<file path="src/rtl/pulse_period_meter.sv">
// Measures the clk-cycle distance between consecutive rising edges of pulse_in,
// reporting it with a one-cycle valid pulse and flagging overdue edges as timeouts.
module pulse_period_meter #(
   parameter int WIDTH = 28
) (
   input  logic             clk,
   input  logic             reset,
   input  logic             enable,
   input  logic             pulse_in,
   input  logic [WIDTH-1:0] timeout,
   output logic [WIDTH-1:0] period,
   output logic             period_valid,
   output logic             timed_out,
   output logic             busy
);

   typedef enum logic {IDLE, MEASURE} state_t;

   localparam logic [WIDTH-1:0] ALL_ONES = '1;
   localparam logic [WIDTH-1:0] ONE      = WIDTH'(1);

   state_t           state;
   state_t           state_next;
   logic             prev;
   logic             rise;
   logic [WIDTH-1:0] count;
   logic [WIDTH-1:0] count_next;
   logic [WIDTH-1:0] period_next;
   logic             valid_next;
   logic             timed_out_next;

   assign rise = pulse_in & ~prev;

   // prev follows pulse_in even while disabled, so edges inside a disabled window are lost
   always_ff @(posedge clk or negedge reset) begin
      if (!reset) begin
         state        <= IDLE;
         prev         <= 1'b0;
         count        <= '0;
         period       <= '0;
         period_valid <= 1'b0;
         timed_out    <= 1'b0;
      end else begin
         prev         <= pulse_in;
         state        <= state_next;
         count        <= count_next;
         period       <= period_next;
         period_valid <= valid_next;
         timed_out    <= timed_out_next;
      end
   end

   // A closing rise takes priority over the timeout and immediately opens the next interval
   always_comb begin
      state_next     = state;
      count_next     = count;
      period_next    = period;
      valid_next     = 1'b0;
      timed_out_next = 1'b0;
      if (enable) begin
         case (state)
            IDLE: begin
               if (rise) begin
                  state_next = MEASURE;
                  count_next = ONE;
               end
            end
            MEASURE: begin
               if (rise) begin
                  period_next = count;
                  valid_next  = 1'b1;
                  count_next  = ONE;
               end else if ((timeout != '0) && (count >= timeout)) begin
                  timed_out_next = 1'b1;
                  count_next     = '0;
                  state_next     = IDLE;
               end else if (count != ALL_ONES) begin
                  count_next = count + ONE;
               end
            end
            default: begin
               state_next = IDLE;
               count_next = '0;
            end
         endcase
      end
   end

   always_comb begin
      busy = (state == MEASURE);
   end

endmodule

</file>
<file path="config.mk">
export PLATFORM = ihp-sg13g2
export DESIGN_NAME = pulse_period_meter
export DESIGN_NICKNAME = d
export VERILOG_FILES = /design/src/rtl/pulse_period_meter.sv
export SDC_FILE = /design/constraint.sdc
export NUM_CORES = 1
export LEC_CHECK = 0
export BUFFER_PORTS_ARGS = -buffer_cell sg13g2_buf_2
export CORE_AREA = 22 22 133 136
export CTS_CLUSTER_SIZE = 6
export DETAILED_ROUTE_END_ITERATION = 10
export DIE_AREA = 0 0 155 158
export PLACE_DENSITY = 0.9
export SLEW_MARGIN = 0
export SYNTH_ARGS = -nofsm -noshare
export SYNTH_HDL_FRONTEND = slang
export SYNTH_SLANG_ARGS = --single-unit
</file>
<file path="constraint.sdc">
create_clock -name clk -period 1.85 [get_ports clk]
set_clock_uncertainty 0.05 [all_clocks]
set_input_delay 0.2775 -clock clk [delete_from_list [all_inputs] [get_ports clk]]
set_output_delay 0.2775 -clock clk [all_outputs]
set_load 0.01 [all_outputs]
</file>
# Word-level counts from Yosys, hierarchy flattened
# Cells that the tools add are included.
word_totals:
  in_bits: 32
  output_inout_bits: 31
  word_cells: 33
  register_bits: 60
op_classes:
  addsub: 1
  n_mux: 15
  bitwise_logic: 3
  n_lt_le_gt_ge: 1
  reduce_logical: 4
  eq_ne: 3
op_table:
  columns: ["cell", "count"]
  rows:
  - ["$mux W28", 4]
  - ["$pmux W28 S2", 1]
  - ["$add A28 B1 Y28 const B", 1]
  - ["$ge A28 B28 Y1", 1]
  - ["$ne A28 B28 Y1 const B", 1]
  - ["$reduce_bool A28 Y1", 1]
  - ["$mux W1", 9]
  - ["$reduce_and A3 Y1", 2]
  - ["$ne A4 B1 Y1 const B", 1]
  - ["$ne A2 B2 Y1 const B", 1]
  - ["$not A1 Y1", 2]
  - ["$pmux W1 S2", 1]
  - ["$and A1 B1 Y1", 1]
  - ["$logic_and A1 B1 Y1", 1]

# Longest topological paths before layout
# Gate-level depths: netlist (run 1).
logic_depth:
  word_depth: 6
  depth_mapped: 11
  ltp_nobuf: 8

# Worst setup path before layout (run 1)
# Ideal clock, no wire load.
synth_path:
  path_type: "register to register"
  from: "reg count[3]"
  to: "reg count[7]"
  path_slack_ns: 0.259
  n_path_buf: 3
  required_time_ns: 1.673
  period_less_slack_ns: 1.591
  setup_time_ns: 0.127
  stages_incl_launch_ff: 11
  arrival_ns: 1.414
  cell_sequence: "dfrbpq_1 > buf_8 > nand4_1 > nor4_2 > nand3_1 > or4_1 > a22oi_1 > o21ai_1 > buf_8 > buf_16 > o21ai_1"
synth_between:
  elab_chain_len: 5
  word_cells_on_any_way: 10
  cone_classes: "1 x add/sub; 1 x order compare; 2 x eq/ne; 4 x mux; 2 x reduce/logical"
synth_rtl:
  columns: ["element", "line", "rtl"]
  rows:
  - ["from (decl)", "26", "logic [WIDTH-1:0] count;"]
  - ["from (signal assigned)", "46", "count <= count_next;"]
  - ["$add A28 B1 Y28 / $ge A28 B28 Y1 (equally long branches)", "78, 73", null]
  - ["$mux W28 / $logic_and A1 B1 Y1 (equally long branches)", "77, 73", null]
  - ["$mux W28", "73", "end else if ((timeout != '0) && (count >= timeout)) begin"]
  - ["$mux W28", "69", "if (rise) begin"]
  - ["$pmux W28 S2", "61", "case (state)"]
# Several ways; a longest one is shown, not always the timed one. The select of a mux whose other input is x is not followed.
# A chain may end at the register's enable or synchronous reset.

# Worst setup path in the final report (run 1)
layout_path:
  from: "reg count[3]"
  to: "reg count[11]"
# The elaborated chain is that of the path after synthesis.

==> results of run 1 <==
sequential cells by signal, summed over array words and instances (netlist names):
signal,count
period,28
busy,1
timed_out,1
prev,1
period_valid,1
count,28
power groups by stage:
| stage | sequential (mW) | clock [mW] | combinational (mW) |
|---|---|---|---|
| floorplan | 2.63 | 0 | 1.20 |
| global placement | 2.69 | 0 | 1.41 |
| detailed placement | 2.71 | 0 | 1.48 |
| CTS | 2.69 | 1.05 | 1.49 |
| global route | 2.74 | 1.11 | 1.63 |
| finish | 2.70 | 1.03 | 1.50 |
final cells by class:
cell class              count  area (sq um)  area share, %
repair buffers            115          1050           13.4
flip-flops and latches     60          2940           37.7
clock buffers              17           392           5.02
clock inverters             4          21.8          0.279
inverters                  38           207           2.65
multi-input cells         303          3190           40.9
metal layers:
layer / wire (um) / vias up
Metal3: 6480 / 193
Metal4: 792 / 6
Metal5: 56 / -
Metal2: 7550 / 1608
Metal1: - / 1761
synth_stat cells:
cell type / n / share of area, %
sg13g2_a21o_1: 1 / 0.18
sg13g2_a21oi_1: 10 / 1.3
sg13g2_a221oi_1: 5 / 1.0
sg13g2_a22oi_1: 1 / 0.16
sg13g2_and2_1: 6 / 0.78
sg13g2_and3_1: 25 / 4.6
sg13g2_and4_1: 1 / 0.21
sg13g2_buf_1: 9 / 0.94
sg13g2_buf_16: 2 / 1.3
sg13g2_buf_4: 19 / 4.0
sg13g2_buf_8: 8 / 2.7
sg13g2_dfrbpq_1: 60 / 42
sg13g2_inv_1: 38 / 3.0
sg13g2_mux2_1: 27 / 7.1
sg13g2_mux2_2: 1 / 0.29
sg13g2_nand2_1: 19 / 2.0
sg13g2_nand2b_1: 25 / 3.3
sg13g2_nand2b_2: 1 / 0.21
sg13g2_nand3_1: 13 / 1.7
sg13g2_nand4_1: 13 / 2.0
sg13g2_nor2_1: 13 / 1.4
sg13g2_nor2_2: 1 / 0.16
sg13g2_nor2b_1: 17 / 2.2
sg13g2_nor3_1: 28 / 3.7
sg13g2_nor4_1: 12 / 1.9
sg13g2_nor4_2: 1 / 0.31
sg13g2_o21ai_1: 69 / 9.0
sg13g2_or2_1: 5 / 0.65
sg13g2_or2_2: 2 / 0.31
sg13g2_or3_1: 1 / 0.18
sg13g2_or4_1: 2 / 0.42
sg13g2_xnor2_1: 4 / 0.84
worst paths after layout:
path                           start          to  cells after the start
max                         count[3]   count[11]                     10
min                            reset  period[12]                      1
max reg2reg                 count[3]   count[11]                     10
min reg2reg                period[4]   period[4]                      1
max in group asynchronous      reset  period[26]                      3
min in group clk              enable        busy                      3
metrics by stage:
stage / area [sq um] / TNS [ns]
after global routing: 7800 / -0.00846
after floorplan: 6950 / 0
after global placement: 7330 / 0
final: 7800 / 0
after detailed placement: 7330 / -0.0493
after CTS: 7760 / 0
worst max-delay path, cell delays in order, from the launching register on:
cell	delay [ns]
sg13g2_dfrbpq_1	0.18
sg13g2_nand4_1	0.18
sg13g2_nor4_2	0.17
sg13g2_buf_2	0.13
sg13g2_nand3_1	0.12
sg13g2_or4_1	0.23
sg13g2_a22oi_1	0.11
sg13g2_o21ai_1	0.11
sg13g2_buf_2	0.12
sg13g2_buf_8	0.09
sg13g2_o21ai_1	0.10
repair_timing:
item / in CTS / in global routing
hold endpoints to repair: 1 / 0
hold buffers: 1 / 0
gates resized for setup: 0 / 4
setup endpoints to repair: 0 / 28
setup buffers: 0 / 3
kinds of logic after synthesis:
| family | Yosys count |
|---|---|
| multiplexers | 28 |
| XOR/XNOR | 4 |
| buffers and inverters | 76 |
| AND/OR/NAND/NOR | 185 |
| flip-flops | 60 |
| AO/OA/AOI/OAI | 86 |
==> impl_metrics.ini, run 1 <==
[timing]
hold_viol_final = 0
fmax_ghz = 0.580
postLayoutSetupSlackWorst_ns = 0.125
max_slew.worst_pin.slew_ns = 0.295
finalSetupViolCount = 0
hold_slack_ns = 0.0777
slew_violations = 0
timing.final.crit_share_pct = 93.2
slew_headroom_pct = 88.2
minimum_clock_period_after_layout_ns = 1.72
number_of_max_fanout_violations_in_the_final_report = 1

[final_layout]
final.fill_count = 621
instances_no_fill = 537
post-route-util_pct = 64.2
area_growth_syn_to_layout_pct = 12.3
most-common-layout-cells = sg13g2_o21ai_1 (69), sg13g2_buf_2 (69), sg13g2_dfrbpq_1 (58), sg13g2_inv_1 (42), sg13g2_buf_1 (39)
antenna_cells = 0
final_nets = 567
final_layout_size_suffix_gt1_share_pct = 18.8

[placed_design]
dp_worst_setup_slack_ns = -0.0198
port_buffers = 62
hpwl_um = 11700
place_inst = 512
globalplace.congestion = 0.547

[setup_path]
worst_path_arrival_ns = 1.87
worstPathRequired_ns = 2.00
critPathKind = register to register
crit_fanout = 7
crit_path_end_kind = register
rrSetupSlack_ns = 0.13
critical_path.startpoint_type = register

[detailed_routing]
detailedRoute.firstPassIterationCount = 4
route.detailed.wl_per_inst_um = 27.7
route.antenna.remaining_nets = 0
routed_wl_um = 14900
initialDrtViolationCount = 348
drt_drc_violations_left = 0
drt-vias-per-instance = 6.64
vias = 3568

[power_and_ir_drop]
swShare_pct = 27.1
power.internal_mw = 3.81
p_leak_nw = 319
share_of_power_burned_in_registers_pct = 51.6
p_clk_share_pct = 19.7
comb_power_share_pct = 28.6
power_density_mw_per_mm2 = 670
switchingPower_mw = 1.42
post-layout-total-power_mw = 5.23
vdd_ir_drop_max_mv = 10.0

[global_routing]
grt.metal2_usage_pct = 21.4
grt_antenna_before_repair = 0
groute.layer.metal3.usage_pct = 12.8
grt_most_used_layer = Metal2
grt_remaining_overflow = 0
grt_start_max_net_pins = 17
wire_length_of_the_first_global_routing_pass_um = 22300
groute.usage.overall_pct = 8.27
grt_pass1_vias = 3334
grt_use_metal4_pct = 0

[outcome]
failing_checks = fanout limit
status = finished with violations

[clocking]
cts_buffers = 17
tritoncts = built
cts.htree.levels = 4
clk_latency_ns = 0.34
maximum_root_to_sink_buffer_count = 2
cts_root_buffer = sg13g2_buf_4
clk_pin_slew_worst_paths_ns = 0.03
clock_sink_count = 60

[floorplan]
die_width_um = 155
design.die.area_sq_mm = 0.0245
io_pins = 63
die-height_um = 158
floorplan.tapcells = 0
placement_rows = 29
floorplan.initialDensity_pct = 57.2
core_region_area_sq_mm = 0.0122

[synth]
synth-seq-area-share_pct = 42.3
synth_comb_area_leader = simple AND/OR/NAND/NOR gates
synth_warnings = 1
post_synthesis_cell_type_count = 32
post_syn_instances = 439
post_synth_and_or_nand_nor_area_fraction_pct = 25.9
synth.avg_cell_area_sq_um = 15.8
synthesis.nets = 471
synth_compound_area_share_pct = 11.7
synthXorXnorAreaFrac_pct = 0.836
flip_flop_and_latch_count_after_synthesis = 60
synthesis.area_sq_mm = 0.00695
yosys-mux-area-fraction_pct = 7.34

[worst_hold_path]
min_path_type = primary input to async pin

[flow_run]
max_cap_viol_count = 0
(Power assumes the default switching activity.)
==> run 2, diff against run 1 <==
CELL_PAD_IN_SITES_DETAIL_PLACEMENT = 0   (was not set)
CELL_PAD_IN_SITES_GLOBAL_PLACEMENT = 2   (was not set)
CORE_AREA = 22 22 159 162   (was 22 22 133 136)
DIE_AREA = 0 0 181 184   (was 0 0 155 158)
==> run 2 against run 1 <==
  * The flow still finishes with violations (fanout limit)
  * First-iteration DRC count is 51% lower
  * Fmax is 1.7% lower
  * Worst setup slack worse by 0.030 ns
  * Clock power hardly changed
  * Die area is 36% higher
  * Critical path depth is 1 higher
  * Clock-buffer cell count stayed put
  * Routed wire length is 2.2% higher
  * Sequential share of layout area is 0.56 points lower
  * Combinational power hardly changed
  * Worst hold slack better by 0.031 ns
  * Critical path type unchanged
  * Largest power group unchanged
==> impl_metrics.ini, run 2 (synthesis results as in run 1) <==
[outcome]
status = finished with violations
failing_checks = fanout limit

[timing]
max_slew.worst_pin.slew_ns = 0.264
slew_headroom_pct = 89.5
hold_viol_final = 0
postLayoutSetupSlackWorst_ns = 0.0950
number_of_max_fanout_violations_in_the_final_report = 1
finalSetupViolCount = 0
timing.final.crit_share_pct = 94.9
slew_violations = 0
minimum_clock_period_after_layout_ns = 1.75
fmax_ghz = 0.570

[clocking]
maximum_root_to_sink_buffer_count = 2
cts_buffers = 17
cts_root_buffer = sg13g2_buf_4
cts.htree.levels = 4
clock_sink_count = 60
clk_latency_ns = 0.34
clk_pin_slew_worst_paths_ns = 0.03
tritoncts = built

[global_routing]
groute.usage.overall_pct = 6.29
grt_remaining_overflow = 0
wire_length_of_the_first_global_routing_pass_um = 23500
grt_pass1_vias = 3420
grt_antenna_before_repair = 0
grt_start_max_net_pins = 17

[setup_path]
worst_path_largest_cell_delay_ns = 0.27
crit_path_end_kind = register
worst-r2r-cell-count = 11
worstSetupEndpoint = count[21]
worstPathRequired_ns = 2.01
rr_endpoint = count[21]
setup.worst_path.start = count[17]
crit_fanout = 8
crit_slowest_cell = sg13g2_dfrbpq_1
worst_reg2reg_path_startpoint = count[17]
critical_path.startpoint_type = register
critical-path-top-cell-by-count = sg13g2_o21ai_1
critPathKind = register to register
critical_path.cell_chain = nand2b_1 -> nand4_1 -> nor4_1 -> buf_1 -> nand3_1 -> nor3_1 -> nor2_1 -> o21ai_1 -> buf_4 -> buf_8 -> o21ai_1
worst_path_arrival_ns = 1.92
rrSetupSlack_ns = 0.1

[final_layout]
antenna_cells = 0
area_growth_syn_to_layout_pct = 13.9
most-common-layout-cells = sg13g2_o21ai_1 (69), sg13g2_buf_2 (68), sg13g2_dfrbpq_1 (60), sg13g2_buf_1 (44), sg13g2_inv_1 (42)
final.fill_count = 1163
final_layout_size_suffix_gt1_share_pct = 18.8
reg_top3 = count: 28 flops, period: 28 flops
layout_commonest_cell = sg13g2_o21ai_1
instances_no_fill = 547
final_nets = 577

[detailed_routing]
route.detailed.wl_per_inst_um = 27.8
drt_drc_violations_left = 0
highest-signal-layer = Metal5
routed_wl_um = 15200
vias = 3378
initialDrtViolationCount = 169
route.antenna.remaining_nets = 0
detailed_routed_wire_length_on_metal4_um = 363
detailedRoute.firstPassIterationCount = 5
routedLengthmetal2_um = 7800
routed-wl-metal3_um = 7040
drt-vias-per-instance = 6.18

[floorplan]
placement_rows = 36
floorplan.initialDensity_pct = 37.3
core_region_area_sq_mm = 0.0186
die_width_um = 181
design.die.area_sq_mm = 0.0333
io_pins = 63
die-height_um = 184
floorplan.tapcells = 0

[placed_design]
hpwl_um = 11900
globalplace.congestion = 0.520
dp_worst_setup_slack_ns = 0.0245
place_inst = 514
port_buffers = 62

[flow_run]
max_cap_viol_count = 0

[power_and_ir_drop]
vdd_ir_drop_max_mv = 5.40
power_density_mw_per_mm2 = 661
p_leak_nw = 708

[worst_hold_path]
timing.hold.worst_path_depth = 3
min_path_type = primary input to register
[run 2: final cells by class]
type | count | area [sq um] | share of cell area [%]
sequential | 60 | 2940 | 37.1
multi-input combinational | 303 | 3180 | 40.2
clock inverter | 4 | 21.8 | 0.275
clock buffer | 17 | 392 | 4.95
timing repair buffer | 125 | 1170 | 14.8
inverter | 38 | 207 | 2.61
[run 2: critical path: cells and delay by family, from the launching register on]
kind,cells,cell delay (ns)
AO/OA/AOI/OAI,2,0.19
buffers and inverters,3,0.39
AND/OR/NAND/NOR,6,0.72
flip-flops,1,0.27
[run 2: what timing repair did]
action                                 CTS  global route
setup endpoints to repair                0            21
resized for setup                        0             0
endpoints found under the hold margin    1             0
hold buffers                             1             0
setup buffers                            0            11
[run 2: worst min path at each step]
stage	start	end
CTS	enable	busy
global placement	period[1]	period[1]
detailed placement	period[27]	period[27]
finish	enable	busy
global route	enable	busy
floorplan	pulse_in	prev
[run 2: power breakdown]
group          total [mW]  switching [mW]  internal [mW]
Clock                1.05           0.395          0.657
Combinational        1.48           0.748          0.731
Sequential           2.70           0.263           2.43
[run 2: metrics by stage]
stage / util (%) / cell area, sq um / setup TNS, ns / hold WS [ns] / total power [mW]
finish: 42.5 / 7910 / 0 / 0.109 / 5.23
global route: 42.5 / 7910 / -0.000504 / 0.106 / 5.52
CTS: 42.1 / 7830 / 0 / 0.0971 / 5.27
detailed placement: 39.7 / 7400 / 0 / 0.259 / 4.20
global placement: 39.7 / 7400 / 0 / 0.258 / 4.17
floorplan: - / 6950 / 0 / 0.260 / 3.83
[run 2: routing by layer]
| metal | GRT usage, % | up-vias |
|---|---|---|
| Metal5 | 0 | - |
| Metal1 | - | 1779 |
| Metal3 | 10.4 | 83 |
| Metal2 | 15.4 | 1514 |
| Metal4 | 0 | 2 |
==> run 3, diff against run 2 <==
MAX_ROUTING_LAYER = Metal4   (was not set)
==> run 3 against run 2 <==
  * The run still ends with fanout limit unresolved
  * Design area is the same
  * Worst hold slack hardly changed
  * Combinational power about the same
  * Final cell count did not move
  * Fmax increased by 0.56%
  * Sequential power is essentially flat
  * Register-to-register slack hardly changed
  * Clock-buffer cell count stayed put
  * Via count decreased by 0.47%
  * Critical path type unchanged
  * Highest routed layer is now Metal4
==> impl_metrics.ini, run 3 (synthesis results as in run 1) <==
[outcome]
status = finished with violations
failing_checks = fanout limit

[timing]
hold_viol_final = 0
minimum_clock_period_after_layout_ns = 1.75
number_of_max_fanout_violations_in_the_final_report = 1
hold_slack_ns = 0.108
slew_violations = 0
finalSetupViolCount = 0
postLayoutSetupSlackWorst_ns = 0.105
slew_headroom_pct = 89.5
fmax_ghz = 0.573
max_slew.worst_pin.slew_ns = 0.263
timing.final.crit_share_pct = 94.3

[power_and_ir_drop]
vdd_ir_drop_max_mv = 5.43
p_leak_nw = 708
power_density_mw_per_mm2 = 660

[setup_path]
worstSetupEndpoint = count[21]
setup.worst_path.start = count[17]
critical-path-top-cell-by-count = sg13g2_o21ai_1
worstPathRequired_ns = 2.01
rr_endpoint = count[21]
worst_path_largest_cell_delay_ns = 0.26
critical_path.startpoint_type = register
critical_path.cell_chain = nand2b_1 -> nand4_1 -> nor4_1 -> buf_1 -> nand3_1 -> nor3_1 -> nor2_1 -> o21ai_1 -> buf_4 -> buf_8 -> o21ai_1
crit_fanout = 8
rrSetupSlack_ns = 0.10
worst_reg2reg_path_startpoint = count[17]
crit_slowest_cell = sg13g2_dfrbpq_1
worst_path_arrival_ns = 1.91
crit_path_end_kind = register
worst-r2r-cell-count = 11
critPathKind = register to register

[placed_design]
dp_worst_setup_slack_ns = 0.0245
globalplace.congestion = 0.644
hpwl_um = 11900
port_buffers = 62
place_inst = 514

[final_layout]
post-route-util_pct = 42.5
reg_top3 = count: 28 flops, period: 28 flops
instances_no_fill = 547
final.fill_count = 1163
antenna_cells = 0
most-common-layout-cells = sg13g2_o21ai_1 (69), sg13g2_buf_2 (68), sg13g2_dfrbpq_1 (60), sg13g2_buf_1 (44), sg13g2_inv_1 (42)
final_nets = 577
area_growth_syn_to_layout_pct = 13.9
final_layout_size_suffix_gt1_share_pct = 18.8
layout_commonest_cell = sg13g2_o21ai_1

[clocking]
maximum_root_to_sink_buffer_count = 2
clk_latency_ns = 0.33
cts_buffers = 17
clk_pin_slew_worst_paths_ns = 0.03
cts_root_buffer = sg13g2_buf_4
clock_sink_count = 60
cts.htree.levels = 4
tritoncts = built

[detailed_routing]
routed_wl_um = 15100
route.antenna.remaining_nets = 0
initialDrtViolationCount = 154
drt_drc_violations_left = 0
detailed_routed_wire_length_on_metal4_um = 521
routed-wl-metal3_um = 6960
drt-vias-per-instance = 6.15
detailedRoute.firstPassIterationCount = 4
route.detailed.wl_per_inst_um = 27.6
vias = 3362
routedLengthmetal2_um = 7620

[global_routing]
grt_pass1_vias = 3429
grt_start_max_net_pins = 17
grt_antenna_before_repair = 0
grt_remaining_overflow = 0
wire_length_of_the_first_global_routing_pass_um = 23500
groute.usage.overall_pct = 8.76

[floorplan]
core_region_area_sq_mm = 0.0186
placement_rows = 36
die-height_um = 184
floorplan.initialDensity_pct = 37.3
floorplan.tapcells = 0
io_pins = 63
design.die.area_sq_mm = 0.0333
die_width_um = 181

[worst_hold_path]
min_from = enable
min_path_type = primary input to register

[flow_run]
max_cap_viol_count = 0
run 3: how the worst min path moves through the flow:
stage / end / slack [ns] / cells after the start
after floorplan: prev / 0.26 / 0
after global placement: period[1] / 0.26 / 1
after detailed placement: period[27] / 0.26 / 1
after CTS: busy / 0.1 / 3
after global routing: busy / 0.10 / 3
final: busy / 0.11 / 3
run 3: cell type report:
class / count / area, sq um / share of cell area (%)
Multi-Input combinational cell: 303 / 3180 / 40.2
Sequential cell: 60 / 2940 / 37.1
Timing Repair Buffer: 125 / 1170 / 14.8
Inverter: 38 / 207 / 2.61
Clock inverter: 4 / 21.8 / 0.275
Clock buffer: 17 / 392 / 4.95
run 3: layer usage:
metal   vias to the layer above  part of all wire, %  track usage (%)
Metal5                        -                    0                -
Metal4                        0                  3.4                0
Metal3                       92                   46             10.3
Metal2                     1488                   50             15.4
Metal1                     1782                    -                -
run 3: critical path, delay by kind of cell, from the launching register on:
kind / cells / cell delay [ns]
compound gates: 2 / 0.19
buf+inv: 3 / 0.39
flops: 1 / 0.26
simple gates: 6 / 0.72
run 3: through the flow:
stage	cell area, sq um	setup TNS (ns)	power [mW]
floorplan	6950	0	3.83
detailed placement	7400	0	4.20
CTS	7830	0	5.27
global placement	7400	0	4.17
finish	7910	0	5.22
global route	7910	-0.000745	5.51
run 3: what timing repair did:
item | 4_1_cts | 5_1_grt
gates resized for setup | 0 | 0
hold buffers | 1 | 0
endpoints found under the setup margin | 0 | 20
setup buffers | 0 | 11
hold endpoints to repair | 1 | 0
run 3: power by group:
group | internal [mW] | switching (mW)
Sequential | 2.43 | 0.263
Clock | 0.657 | 0.394
Combinational | 0.731 | 0.745
Total | 3.82 | 1.40
